==> src/rtl/uart_rx_frame_pkg.sv <==
// Shared UART receive constants, FSM state encoding and the delivered-frame payload.
package uart_rx_frame_pkg;

  localparam int unsigned UART_BIT_CYCLES  = 5210;
  localparam int unsigned UART_HALF_CYCLES = 2605;
  localparam int unsigned UART_DATA_BITS   = 8;
  localparam int unsigned BIT_CNT_W        = 3;

  typedef enum logic [2:0] {
    ST_IDLE   = 3'd0,
    ST_START  = 3'd1,
    ST_DATA   = 3'd2,
    ST_PARITY = 3'd3,
    ST_STOP   = 3'd4,
    ST_DONE   = 3'd5
  } rx_state_e;

  typedef struct packed {
    logic [UART_DATA_BITS-1:0] data;
    logic                      parity_err;
    logic                      frame_err;
  } rx_result_t;

  // Even parity: the received parity bit must equal the XOR of the data bits.
  function automatic logic even_parity_err(input logic [UART_DATA_BITS-1:0] data,
                                           input logic                      par_bit);
    return (^data) ^ par_bit;
  endfunction

endpackage

==> src/rtl/uart_rx_bit_timer.sv <==
// Bit-period timer: counts from 0 after each restart and ticks at the half or full bit point.
module uart_rx_bit_timer
  import uart_rx_frame_pkg::*;
#(
  parameter int unsigned BIT_CYCLES  = UART_BIT_CYCLES,
  parameter int unsigned HALF_CYCLES = UART_HALF_CYCLES
) (
  input  logic clk,
  input  logic n_rst,
  input  logic restart,
  input  logic half_sel,
  output logic tick
);

  localparam int unsigned CNT_W = $clog2(BIT_CYCLES);

  logic [CNT_W-1:0] count;

  // Counter clears on a state change and after every tick, so each bit period starts at 0.
  always_ff @(posedge clk) begin
    if (!n_rst) begin
      count <= '0;
    end else if (restart || tick) begin
      count <= '0;
    end else begin
      count <= count + CNT_W'(1);
    end
  end

  assign tick = half_sel ? (count == CNT_W'(HALF_CYCLES - 1))
                         : (count == CNT_W'(BIT_CYCLES - 1));

endmodule

==> src/rtl/uart_rx_frame.sv <==
// UART receiver: 8 data bits LSB first, even parity, one stop bit; delivers byte plus status.
module uart_rx_frame
  import uart_rx_frame_pkg::*;
#(
  parameter int unsigned BIT_CYCLES  = UART_BIT_CYCLES,
  parameter int unsigned HALF_CYCLES = BIT_CYCLES / 2,
  parameter int unsigned SYNC_STAGES = 2
) (
  input  logic       clk,
  input  logic       n_rst,
  input  logic       rx,
  input  logic       rx_clear,
  output logic [7:0] rx_data,
  output logic       rx_valid,
  output logic       rx_ready,
  output logic       parity_err,
  output logic       frame_err,
  output logic [2:0] rx_state
);

  logic [SYNC_STAGES-1:0]    sync_q;
  logic                      rx_s;
  logic                      rx_d;

  rx_state_e                 state;
  rx_state_e                 state_next;
  logic                      restart_c;
  logic                      half_sel_c;
  logic                      tick;

  logic [UART_DATA_BITS-1:0] shreg;
  logic [BIT_CNT_W-1:0]      bit_cnt;
  logic                      par_bit;
  logic                      stop_bit;
  rx_result_t                result;

  // Synchronizer resets to idle-high so leaving reset never looks like a start edge.
  always_ff @(posedge clk) begin
    if (!n_rst) begin
      sync_q <= '1;
      rx_d   <= 1'b1;
    end else begin
      sync_q <= {sync_q[SYNC_STAGES-2:0], rx};
      rx_d   <= rx_s;
    end
  end

  assign rx_s = sync_q[SYNC_STAGES-1];

  uart_rx_bit_timer #(
    .BIT_CYCLES  (BIT_CYCLES),
    .HALF_CYCLES (HALF_CYCLES)
  ) u_bit_timer (
    .clk      (clk),
    .n_rst    (n_rst),
    .restart  (restart_c),
    .half_sel (half_sel_c),
    .tick     (tick)
  );

  always_ff @(posedge clk) begin
    if (!n_rst) begin
      state <= ST_IDLE;
    end else begin
      state <= state_next;
    end
  end

  always_comb begin
    state_next = state;
    half_sel_c = 1'b0;
    unique case (state)
      ST_IDLE: begin
        if (rx_d && !rx_s) begin
          state_next = ST_START;
        end
      end
      ST_START: begin
        half_sel_c = 1'b1;
        if (tick) begin
          state_next = rx_s ? ST_IDLE : ST_DATA;
        end
      end
      ST_DATA: begin
        if (tick && (bit_cnt == BIT_CNT_W'(UART_DATA_BITS - 1))) begin
          state_next = ST_PARITY;
        end
      end
      ST_PARITY: begin
        if (tick) begin
          state_next = ST_STOP;
        end
      end
      ST_STOP: begin
        if (tick) begin
          state_next = ST_DONE;
        end
      end
      ST_DONE: begin
        state_next = ST_IDLE;
      end
      default: begin
        state_next = ST_IDLE;
      end
    endcase
    restart_c = (state_next != state);
  end

  // Sampling datapath: every sample is taken from rx_s on the timer tick.
  always_ff @(posedge clk) begin
    if (!n_rst) begin
      shreg    <= '0;
      bit_cnt  <= '0;
      par_bit  <= 1'b0;
      stop_bit <= 1'b0;
    end else begin
      if (state == ST_START) begin
        bit_cnt <= '0;
      end
      if ((state == ST_DATA) && tick) begin
        shreg   <= {rx_s, shreg[UART_DATA_BITS-1:1]};
        bit_cnt <= bit_cnt + BIT_CNT_W'(1);
      end
      if ((state == ST_PARITY) && tick) begin
        par_bit <= rx_s;
      end
      if ((state == ST_STOP) && tick) begin
        stop_bit <= rx_s;
      end
    end
  end

  // Delivery: frames with errors are still delivered; a valid pulse beats a same-cycle clear.
  always_ff @(posedge clk) begin
    if (!n_rst) begin
      result   <= '0;
      rx_valid <= 1'b0;
      rx_ready <= 1'b0;
    end else begin
      rx_valid <= (state == ST_DONE);
      if (state == ST_DONE) begin
        result <= '{data:       shreg,
                    parity_err: even_parity_err(shreg, par_bit),
                    frame_err:  ~stop_bit};
        rx_ready <= 1'b1;
      end else if (rx_clear && !rx_valid) begin
        rx_ready <= 1'b0;
      end
    end
  end

  assign rx_data    = result.data;
  assign parity_err = result.parity_err;
  assign frame_err  = result.frame_err;
  assign rx_state   = state;

endmodule
==> config.mk <==
export PLATFORM = ihp-sg13g2
export DESIGN_NAME = uart_rx_frame
export DESIGN_NICKNAME = d
export VERILOG_FILES = /design/src/rtl/uart_rx_frame_pkg.sv /design/src/rtl/uart_rx_bit_timer.sv /design/src/rtl/uart_rx_frame.sv
export SDC_FILE = /design/constraint.sdc
export NUM_CORES = 1
export LEC_CHECK = 0
export ABC_AREA = 1
export BUFFER_PORTS_ARGS = -buffer_cell sg13g2_buf_2
export CAP_MARGIN = 20
export CORE_MARGIN = 20
export CORE_UTILIZATION = 40
export CTS_BUF_LIST = sg13g2_buf_8
export DETAILED_ROUTE_END_ITERATION = 8
export PLACE_DENSITY = 0.66
export REMOVE_ABC_BUFFERS = 1
export SLEW_MARGIN = 20
export SYNTH_ARGS = -nofsm -noshare
export SYNTH_HDL_FRONTEND = slang
export SYNTH_HIERARCHICAL = 1
export SYNTH_SLANG_ARGS = --single-unit
==> constraint.sdc <==
create_clock -name clk -period 2.85 [get_ports clk]
set_input_delay 0 -clock clk [delete_from_list [all_inputs] [get_ports clk]]
set_output_delay 0 -clock clk [all_outputs]
set_load 0.005 [all_outputs]
# --- Yosys cells after proc, flatten, opt, wreduce, memory -nomap -nowiden ---
# Index checks and enable logic that the tools add are counted.
word_totals:
  ff_bits: 44
  input_bits: 4
  out_inout_bits: 15
op_classes:
  addsub: 2
  n_eq_ne: 9
  mux: 13
  n_bitwise: 3
  n_reduce_logical: 14
ops:
  columns: ["op", "count"]
  rows:
  - ["$mux W3", 7]
  - ["$pmux W3 S5", 1]
  - ["$add A13 B1 Y13 const B", 1]
  - ["$eq A13 B12 Y1 const B", 1]
  - ["$eq A13 B13 Y1 const B", 1]
  - ["$eq A3 B3 Y1 const B", 3]
  - ["$reduce_xor A8 Y1", 1]
  - ["$eq A3 B2 Y1 const B", 2]
  - ["$logic_and A1 B1 Y1", 6]
  - ["$mux W1", 4]
  - ["$reduce_bool A2 Y1", 2]
  - ["$add A3 B1 Y3 const B", 1]
  - ["$eq A3 B1 Y1 const B", 1]
  - ["$logic_not A3 Y1", 1]
  - ["$ne A3 B3 Y1", 1]
  - ["$logic_not A1 Y1", 2]
  - ["$mux W2", 1]
  - ["$not A1 Y1", 2]
  - ["$reduce_or A2 Y1", 1]
  - ["$logic_or A1 B1 Y1", 1]
  - ["$xor A1 B1 Y1", 1]

# --- Logic depth before layout (Yosys ltp) ---
# Gate-level depths: netlist of the first run.
depth:
  word_depth: 9
  mapped_depth: 15
  depth_no_buf: 14

# --- By module ---
# Netlist of the first run, hierarchy kept.
by_module_without_submodules:
  columns: ["mod", "n_inst", "cells_each", "area_each_um2"]
  rows:
  - ["uart_rx_frame", 1, 156, 2614.5]
  - ["uart_rx_bit_timer", 1, 91, 1302.7]

# --- Worst setup path before layout of the first run ---
# Ideal clock, no wire load.
synth_timing:
  path_kind: "register -> register"
  startpoint: "register state[0], in the netlist rx_state[0]"
  endpoint: "register u_bit_timer.count[10]"
  setup_ns: 0.123
  arrival_ns: 1.724
  path_slack_ns: 1.002
  path_stages_with_launch: 16
  n_path_buf: 1
  period_less_slack_ns: 1.848
  cell_sequence: "dfrbpq_1 -> inv_1 -> nor3_1 -> nand4_1 -> nand3b_1 -> a21oi_1 -> nand3_1 -> buf_4 -> nor3_2 -> nor3_1 -> o21ai_1 -> nor2b_1 -> inv_1 -> a21oi_1 -> inv_1 -> nor2_1"
synth_via:
  elab_chain_len: 9
synth_lines:
  columns: ["item", "line_no", "source"]
  rows:
  - ["start, declared", "uart_rx_frame.sv:25", "rx_state_e state;"]
  - ["start signal, assigned", "uart_rx_frame.sv:65", "state <= state_next;"]
  - ["$eq A3 B1 Y1 *", "uart_rx_frame.sv:72", "unique case (state)"]
  - ["$mux W1 *", "uart_rx_frame.sv:72", null]
  - ["net half_sel_c", "uart_rx_frame.sv:28", "logic half_sel_c;"]
  - ["$mux W1 *", "uart_rx_bit_timer.sv:30", "assign tick = half_sel ? (count == CNT_W'(HALF_CYCLES - 1))"]
  - ["net tick", "uart_rx_frame.sv:29", "logic tick;"]
  - ["$logic_and A1 B1 Y1", "uart_rx_frame.sv:85", "if (tick && (bit_cnt == BIT_CNT_W'(UART_DATA_BITS - 1))) begin"]
  - ["$mux W3", "uart_rx_frame.sv:85", null]
  - ["$pmux W3 S5 *", "uart_rx_frame.sv:72", null]
  - ["$ne A3 B3 Y1 *", "uart_rx_frame.sv:106", "restart_c = (state_next != state);"]
  - ["net restart_c", "uart_rx_frame.sv:27", "logic restart_c;"]
  - ["$logic_or A1 B1 Y1 *", "uart_rx_bit_timer.sv:23", "end else if (restart || tick) begin"]
  - ["$reduce_or A2 Y1 (no source line) *", null, null]
  - ["end signal, assigned", "uart_rx_bit_timer.sv:26", "count <= count + CNT_W'(1);"]
  - ["end, declared", "uart_rx_bit_timer.sv:17", "logic [CNT_W-1:0] count;"]
# Mark *: on every way through the listed nets, which the timed path passes. The rest lies on a longest branch.
# A chain may end at the register's enable or synchronous reset.

# --- Worst setup path in the final report of the first run ---
layout_timing:
  startpoint: "register state[0], in the netlist rx_state[0]"
  endpoint: "register u_bit_timer.count[3]"
# Same word-level chain as after synthesis.

==> results of run 1 <==
power by group:
part	switching (W)	total (W)	internal [W]
clock	0.000155	0.000391	0.000236
combinational	0.0000215	0.0000300	0.00000853
sequential	0.00000452	0.000843	0.000839
kinds of logic (layout without fill, tap and decap cells):
| kind of cell | Yosys count | in the layout | share of synthesized area (%) |
|---|---|---|---|
| flip-flops | 44 | 44 | 55.0 |
| other | 2 | 44 | 0.371 |
| AND/OR/NAND/NOR | 94 | 94 | 21.4 |
| XOR/XNOR | 6 | 6 | 2.22 |
| buffers and inverters | 45 | 81 | 7.92 |
| AO/OA/AOI/OAI | 56 | 56 | 13.1 |
worst max-delay path by stage:
stage,start,end,slack (ns),depth (start not counted)
3_3_place_gp,rx_state[0]$_SDFF_PN0_,u_bit_timer/count[8]$_SDFF_PP0_,0.67,15
5_1_grt,rx_state[0]$_SDFF_PN0_,u_bit_timer/count[4]$_SDFF_PP0_,0.14,15
2_1_floorplan,rx_state[0]$_SDFF_PN0_,u_bit_timer/count[10]$_SDFF_PP0_,0.66,14
3_5_place_dp,rx_state[0]$_SDFF_PN0_,u_bit_timer/count[8]$_SDFF_PP0_,0.50,15
6_report,rx_state[0]$_SDFF_PN0_,u_bit_timer/count[3]$_SDFF_PP0_,0.47,15
4_1_cts,rx_state[0]$_SDFF_PN0_,u_bit_timer/count[8]$_SDFF_PP0_,0.50,15
stage by stage:
step	total power (W)	cell area, sq um	hold slack, ns
2_1_floorplan	0.000868	4150	0.0690
3_3_place_gp	0.000879	4380	0.161
3_5_place_dp	0.000879	4380	0.162
4_1_cts	0.00128	4630	0.0728
5_1_grt	0.00131	4630	0.0697
6_report	0.00126	4630	0.0762
final cells by class:
| type | count | area [sq um] |
|---|---|---|
| Fill cell | 549 | 4670 |
| Sequential cell | 44 | 2160 |
| Clock inverter | 4 | 21.8 |
| Multi-Input combinational cell | 156 | 1440 |
| Timing Repair Buffer | 29 | 252 |
| Clock buffer | 9 | 212 |
| Inverter | 39 | 234 |
| Tie cell | 44 | 319 |
cells in the mapped netlist (all sizes together):
master | instances | area, sq um
a22oi | 1 | 10.8
nand4 | 4 | 43.5
nand3b | 1 | 12.7
and2 | 1 | 9.07
nor2 | 20 | 152
nand2b | 2 | 18.1
a21o | 1 | 12.7
a21oi | 28 | 254
nor2b | 4 | 39.9
nand3 | 14 | 127
and3 | 2 | 25.4
o21ai | 26 | 236
nand2 | 26 | 196
nor4 | 5 | 54.4
inv | 39 | 234
tiehi | 2 | 14.5
buf | 6 | 76.2
nor3 | 15 | 158
dfrbpq | 44 | 2160
xor2 | 1 | 14.5
xnor2 | 5 | 72.6
flip-flops by register name, summed over array words and instances, names as in the netlist:
name               cells
stop_bit               1
rx_valid               1
rx_ready               1
shreg                  8
bit_cnt                3
frame_err              1
u_bit_timer/count     13
parity_err             1
rx_state               3
sync_q                 2
rx_d                   1
par_bit                1
rx_data                8
worst register-to-register path, stage delays in order (launching register included):
cell	delay, ns
dfrbpq_1	0.24
inv_1	0.09
nor3_1	0.36
nand4_1	0.18
nand3b_1	0.13
a21oi_1	0.19
nand3_1	0.30
nor3_2	0.14
nor3_1	0.07
o21ai_1	0.09
nor2b_1	0.05
inv_1	0.03
a21oi_1	0.07
inv_1	0.11
buf_1	0.15
nor3_1	0.06
metal layers:
| layer | part of all wire (%) | track usage [%] |
|---|---|---|
| Metal5 | 0 | 0 |
| Metal4 | 0.94 | 0 |
| Metal3 | 47 | 7.14 |
| Metal2 | 52 | 11.0 |
what timing repair did:
action / in CTS / in global routing
hold buffers: 1 / 0
setup endpoints to repair: 0 / 0
hold endpoints to repair: 1 / 0
==> results by group, run 1 <==
STA
  – Worst-Margin Slew: 0.436 ns
  – Final hold vios: 0
  – Minimum clock period: 2.38 ns
  – Setup TNS: 0 ns
  – Final WS setup: 0.468 ns
  – RSZ-0062 raised after global routing: no
  – Fmax: 0.420 GHz
  – Skew final: 0.00240 ns
  – Relative slew slack: 82.6%
  – Max-fanout violation count: 0
  – Max-slew violation count: 0
  – Final period util: 83.6%
  – Final setup fails: 0

Place
  – I/O Buffers: 18
  – Hpwl dp: 4460 um
  – Worst slack, placed: 0.497 ns
  – Routability congestion estimate: 0.471
  – Placed instance count: 311

Setup path
  – Critical R2R Capture: u_bit_timer/count[3]$_SDFF_PP0_
  – R2R depth: 15
  – Critical path cell sequence: inv_1 > nor3_1 > nand4_1 > nand3b_1 > a21oi_1 > nand3_1 > nor3_2 > nor3_1 > o21ai_1 > nor2b_1 > inv_1 > a21oi_1 > inv_1 > buf_1 > nor3_1
  – CP bufs+invs: 4
  – Crit path max-delay cell type: nor3_1
  – Critical path type: reg2reg
  – R2r setup slk: 0.47 ns
  – Data arrival, critical path: 2.43 ns
  – Crit-path leading delay family: simple AND/OR/NAND/NOR gates
  – Largest stage delay on the critical path: 0.36 ns
  – Critical-path maximum fanout: 7
  – Crit end category: flip-flop
  – R2r startpoint: rx_state[0]$_SDFF_PN0_
  – CP required: 2.90 ns
  – Critical Path Start Type: flip-flop

Die
  – Num ports: 19
  – Rows: 25
  – Die area: 19300 sq um
  – Core Footprint: 9300 sq um
  – Die height: 139 um
  – Tap cells: 0
  – Initial Util: 42.1%
  – Chip Width: 139 um

Drt
  – Residual DRC: 0
  – Final ANT Viol Nets: 0
  – WL final: 5750 um
  – Metal2 WL: 2980 um
  – WL/cell: 17.7 um
  – Starting DRT DRC Count: 123
  – DR vias/cell: 5.18
  – DR WL Metal3: 2720 um
  – Metal4 WL post-DR: 54 um
  – Vias after detailed routing: 1683
  – First-pass detailed-route iteration total: 4

Global routing
  – First-pass GRT wire length: 9690 um
  – Largest net degree at the start of global routing: 9
  – Grt ovf: 0
  – Initial antenna violation count: 0
  – GRT Total Usage: 4.41%
  – Vias in the first global route: 1699

Synth
  – Syn Inst Count: 247
  – Number of synthesis warnings: 4
  – Register area share after synthesis: 55.0%
  – Synth cell types: 30
  – Mean instance size in the synthesized netlist: 15.9 sq um
  – Mapped Area: 3920 sq um
  – Number of synthesized register bits: 44

Clock network
  – TritonCTS Buffers: 9
  – Setup bufs post-CTS: 0
  – Worst-path clk slew: 0.03 ns
  – Root Driver: buf_8
  – H-tree depth: 3
  – CTS max path bufs: 2
  – CTS tree: done
  – Resized cells post-CTS: 0
  – Worst-skew pair later-pin latency: 0.17 ns
  – Clock sinks: 44

Layout
  – Share of cells above drive strength 1: 12.6%
  – Nets@finish: 327
  – Area growth, synth to finish: 18.2%
  – Fin util: 49.8%
  – Non-filler cells, final: 325
  – Most frequent cells in the layout: dfrbpq_1, tiehi, inv_1
  – Antenna diode count: 0

Power
  – LEAKAGE: 309 nW
  – VDD IR-drop max: 1.78 mV
  – Pwr per Cell Area: 273 nW/um^2

Hold path
  – Hold Path Class: in2reg
  – Worst Hold End: rx_ready$_SDFFE_PN0P_
  – Hold Path Cell Cnt: 4
  – HP Start: rx_clear

Outcome
  – Status: completed

Flow run
  – Max-Cap Viols: 0
(Power assumes the default switching activity.)
==> run 2, diff against run 1 <==
==> constraint.sdc (replaced) <==
create_clock -name clk -period 2.45 [get_ports clk]
set_input_delay 0 -clock clk [delete_from_list [all_inputs] [get_ports clk]]
set_output_delay 0 -clock clk [all_outputs]
set_load 0.005 [all_outputs]
==> run 2 against run 1 <==
Clock-buffer cell count is the same; critical path depth grew 1; worst setup slack lost 0.10 ns.
==> results by group, run 2 (synthesis gave the netlist of run 1 again) <==
Outcome
  – Status: completed

Clock network
  – Worst-skew pair later-pin latency: 0.17 ns (about the same)
  – CTS tree: done
  – Worst-path clk slew: 0.03 ns (about the same)
  – Clock sinks: 44 (unchanged)
  – Setup bufs post-CTS: 0 (unchanged)
  – CTS max path bufs: 2 (unchanged)
  – TritonCTS Buffers: 9 (unchanged)
  – H-tree depth: 3 (unchanged)
  – Root Driver: buf_8

Power
  – Pwr per Cell Area: 317 nW/um^2 (+16%)
  – VDD IR-drop max: 2.14 mV (+21%)
  – LEAKAGE: 303 nW (-1.9%)

Layout
  – Multi-input logic area: 1440 sq um (+0.51%)
  – Nets@finish: 329 (+0.61%)
  – Antenna diode count: 0 (unchanged)
  – Area growth, synth to finish: 18.8%
  – FF+latch area: 2160 sq um (unchanged)
  – Max reg flops: 13 (unchanged)
  – Post-route design area: 4650 sq um (+0.47%)
  – Filler Cells Inserted: 573 (+4.4%)
  – Share of cells above drive strength 1: 12.8% (+0.23 points)
  – Most flop-heavy register: u_bit_timer/count
  – Most frequent cells in the layout: dfrbpq_1, tiehi, inv_1

STA
  – Final setup fails: 0 (unchanged)
  – RSZ-0062 raised after global routing: no
  – Minimum clock period: 2.09 ns (-0.296 ns)
  – Final period util: 85.1% (+1.6 points)
  – Max-slew violation count: 0 (unchanged)
  – Final hold vios: 0 (unchanged)
  – Setup TNS: 0 ns (unchanged)
  – Relative slew slack: 90.3% (+7.7 points)
  – Fmax: 0.479 GHz (+14%)
  – Skew final: 0.00306 ns (+0.000667 ns)
  – Worst-Margin Slew: 0.242 ns (-0.194 ns)
  – Max-fanout violation count: 0 (unchanged)

Global routing
  – First-pass GRT wire length: 10100 um (+4.4%)
  – Largest net degree at the start of global routing: 9 (unchanged)
  – GRT Total Usage: 4.55% (+0.14 points)
  – Grt ovf: 0 (unchanged)
  – Initial antenna violation count: 0 (unchanged)
  – Vias in the first global route: 1818 (+7.0%)

Place
  – Hpwl dp: 4740 um (+6.2%)
  – Routability congestion estimate: 0.471 (about the same)
  – Placed inst area: 4400 sq um (+0.33%)
  – I/O Buffers: 18 (unchanged)

Setup path
  – Critical R2R Capture: u_bit_timer/count[3]$_SDFF_PP0_
  – Crit end category: flip-flop
  – R2r startpoint: rx_state[0]$_SDFF_PN0_
  – R2r setup slk: 0.36 ns (-0.10 ns)
  – Largest stage delay on the critical path: 0.23 ns (-0.13 ns)
  – CP most frequent cell: inv_1
  – Crit path max-delay cell type: dfrbpq_1
  – Critical path cell sequence: inv_1 > nor3_2 > buf_1 > nor4_1 > nand4_1 > a21oi_1 > nand3_1 > o21ai_1 > nor3_1 > o21ai_1 > nor2b_1 > inv_1 > a21oi_1 > inv_1 > buf_1 > nor3_1
  – Crit-path leading delay family: simple AND/OR/NAND/NOR gates
  – Critical-path maximum fanout: 6 (-1)
  – End of the critical path: u_bit_timer/count[3]$_SDFF_PP0_
  – Data arrival, critical path: 2.12 ns (-0.31 ns)
  – Critical path type: reg2reg
  – R2R depth: 16 (+1)
  – CP bufs+invs: 5 (+1)
  – Critical Path Source: rx_state[0]$_SDFF_PN0_
  – CP required: 2.48 ns (-0.42 ns)
  – Stages on worst setup path: 16 (+1)
  – Critical Path Start Type: flip-flop

Drt
  – DR WL Metal3: 2770 um (+1.8%)
  – Vias after detailed routing: 1759 (+4.5%)
  – Metal4 WL post-DR: 110 um (+100%)
  – Final ANT Viol Nets: 0 (unchanged)
  – Starting DRT DRC Count: 72 (-41%)
  – Residual DRC: 0 (unchanged)
  – First-pass detailed-route iteration total: 4 (unchanged)
  – DR vias/cell: 5.38 (+3.9%)
  – WL/cell: 18.3 um (+3.5%)
  – Metal2 WL: 3110 um (+4.4%)
  – WL final: 5990 um (+4.1%)

Die
  – Core Footprint: 9300 sq um (unchanged)
  – Die height: 139 um (unchanged)
  – Tap cells: 0 (unchanged)
  – Die area: 19300 sq um (unchanged)
  – Chip Width: 139 um (unchanged)
  – Rows: 25 (unchanged)
  – Initial Util: 42.1% (unchanged)
  – Num ports: 19 (unchanged)

Flow run
  – Max-Cap Viols: 0 (unchanged)

Hold path
  – Hold Path Class: in2reg
## run 2: worst min-delay path by stage
stage                                    to  cells past startpoint  slack (ns)   from
floorplan                   rx_d$_SDFF_PN1_                      1        0.07  n_rst
global placement       sync_q[0]$_SDFF_PN1_                      2        0.16     rx
detailed placement     sync_q[0]$_SDFF_PN1_                      2        0.16     rx
CTS                 rx_data[0]$_SDFFE_PN0P_                      3        0.03  n_rst
global route        rx_data[1]$_SDFFE_PN0P_                      3        0.04  n_rst
finish              rx_data[0]$_SDFFE_PN0P_                      3        0.04  n_rst
## run 2: worst reg2reg max path, delay by kind of cell, from the launching register on
kind,cells,stage delay [ns]
DFF,1,0.23
and+or+nand+nor,7,0.67
AOI/OAI and AO/OA,4,0.50
buffers and inverters,5,0.56
## run 2: report_power, final
part            total, W  switching [W]  internal [W]
logic          0.0000359      0.0000257     0.0000102
registers       0.000981     0.00000526      0.000975
clock network   0.000458       0.000183      0.000275
total            0.00147       0.000214       0.00126
## run 2: layer usage
metal | share of wire (%) | vias to the layer above | global-route usage (%)
Metal3 | 46 | 31 | 7.38
Metal4 | 1.8 | 0 | 0
Metal1 | - | 964 | -
Metal5 | 0 | - | 0
Metal2 | 52 | 764 | 11.3
## run 2: repair_timing
action / CTS / global route
resized for setup: 0 / 1
endpoints found under the hold margin: 1 / 0
endpoints found under the setup margin: 0 / 4
hold buffers: 1 / 0
## run 2: stage by stage
step	cells	utilization (%)	setup slack (ns)	hold WS, ns	power [W]
finish	327	50.0	0.364	0.0436	0.00147
global route	327	50.0	0.118	0.0425	0.00152
floorplan	283	-	0.263	0.0690	0.00101
CTS	327	50.0	0.290	0.0339	0.00148
detailed placement	313	47.3	0.316	0.164	0.00102
global placement	313	47.3	0.481	0.162	0.00102
## run 2: area by class of cell
cell class | instances | area share, %
inverters | 39 | 5.03
multi-input cells | 156 | 31.0
clock inverters | 4 | 0.468
repair buffers | 31 | 5.73
clock buffers | 9 | 4.56
tie cells | 44 | 6.86
flip-flops and latches | 44 | 46.3
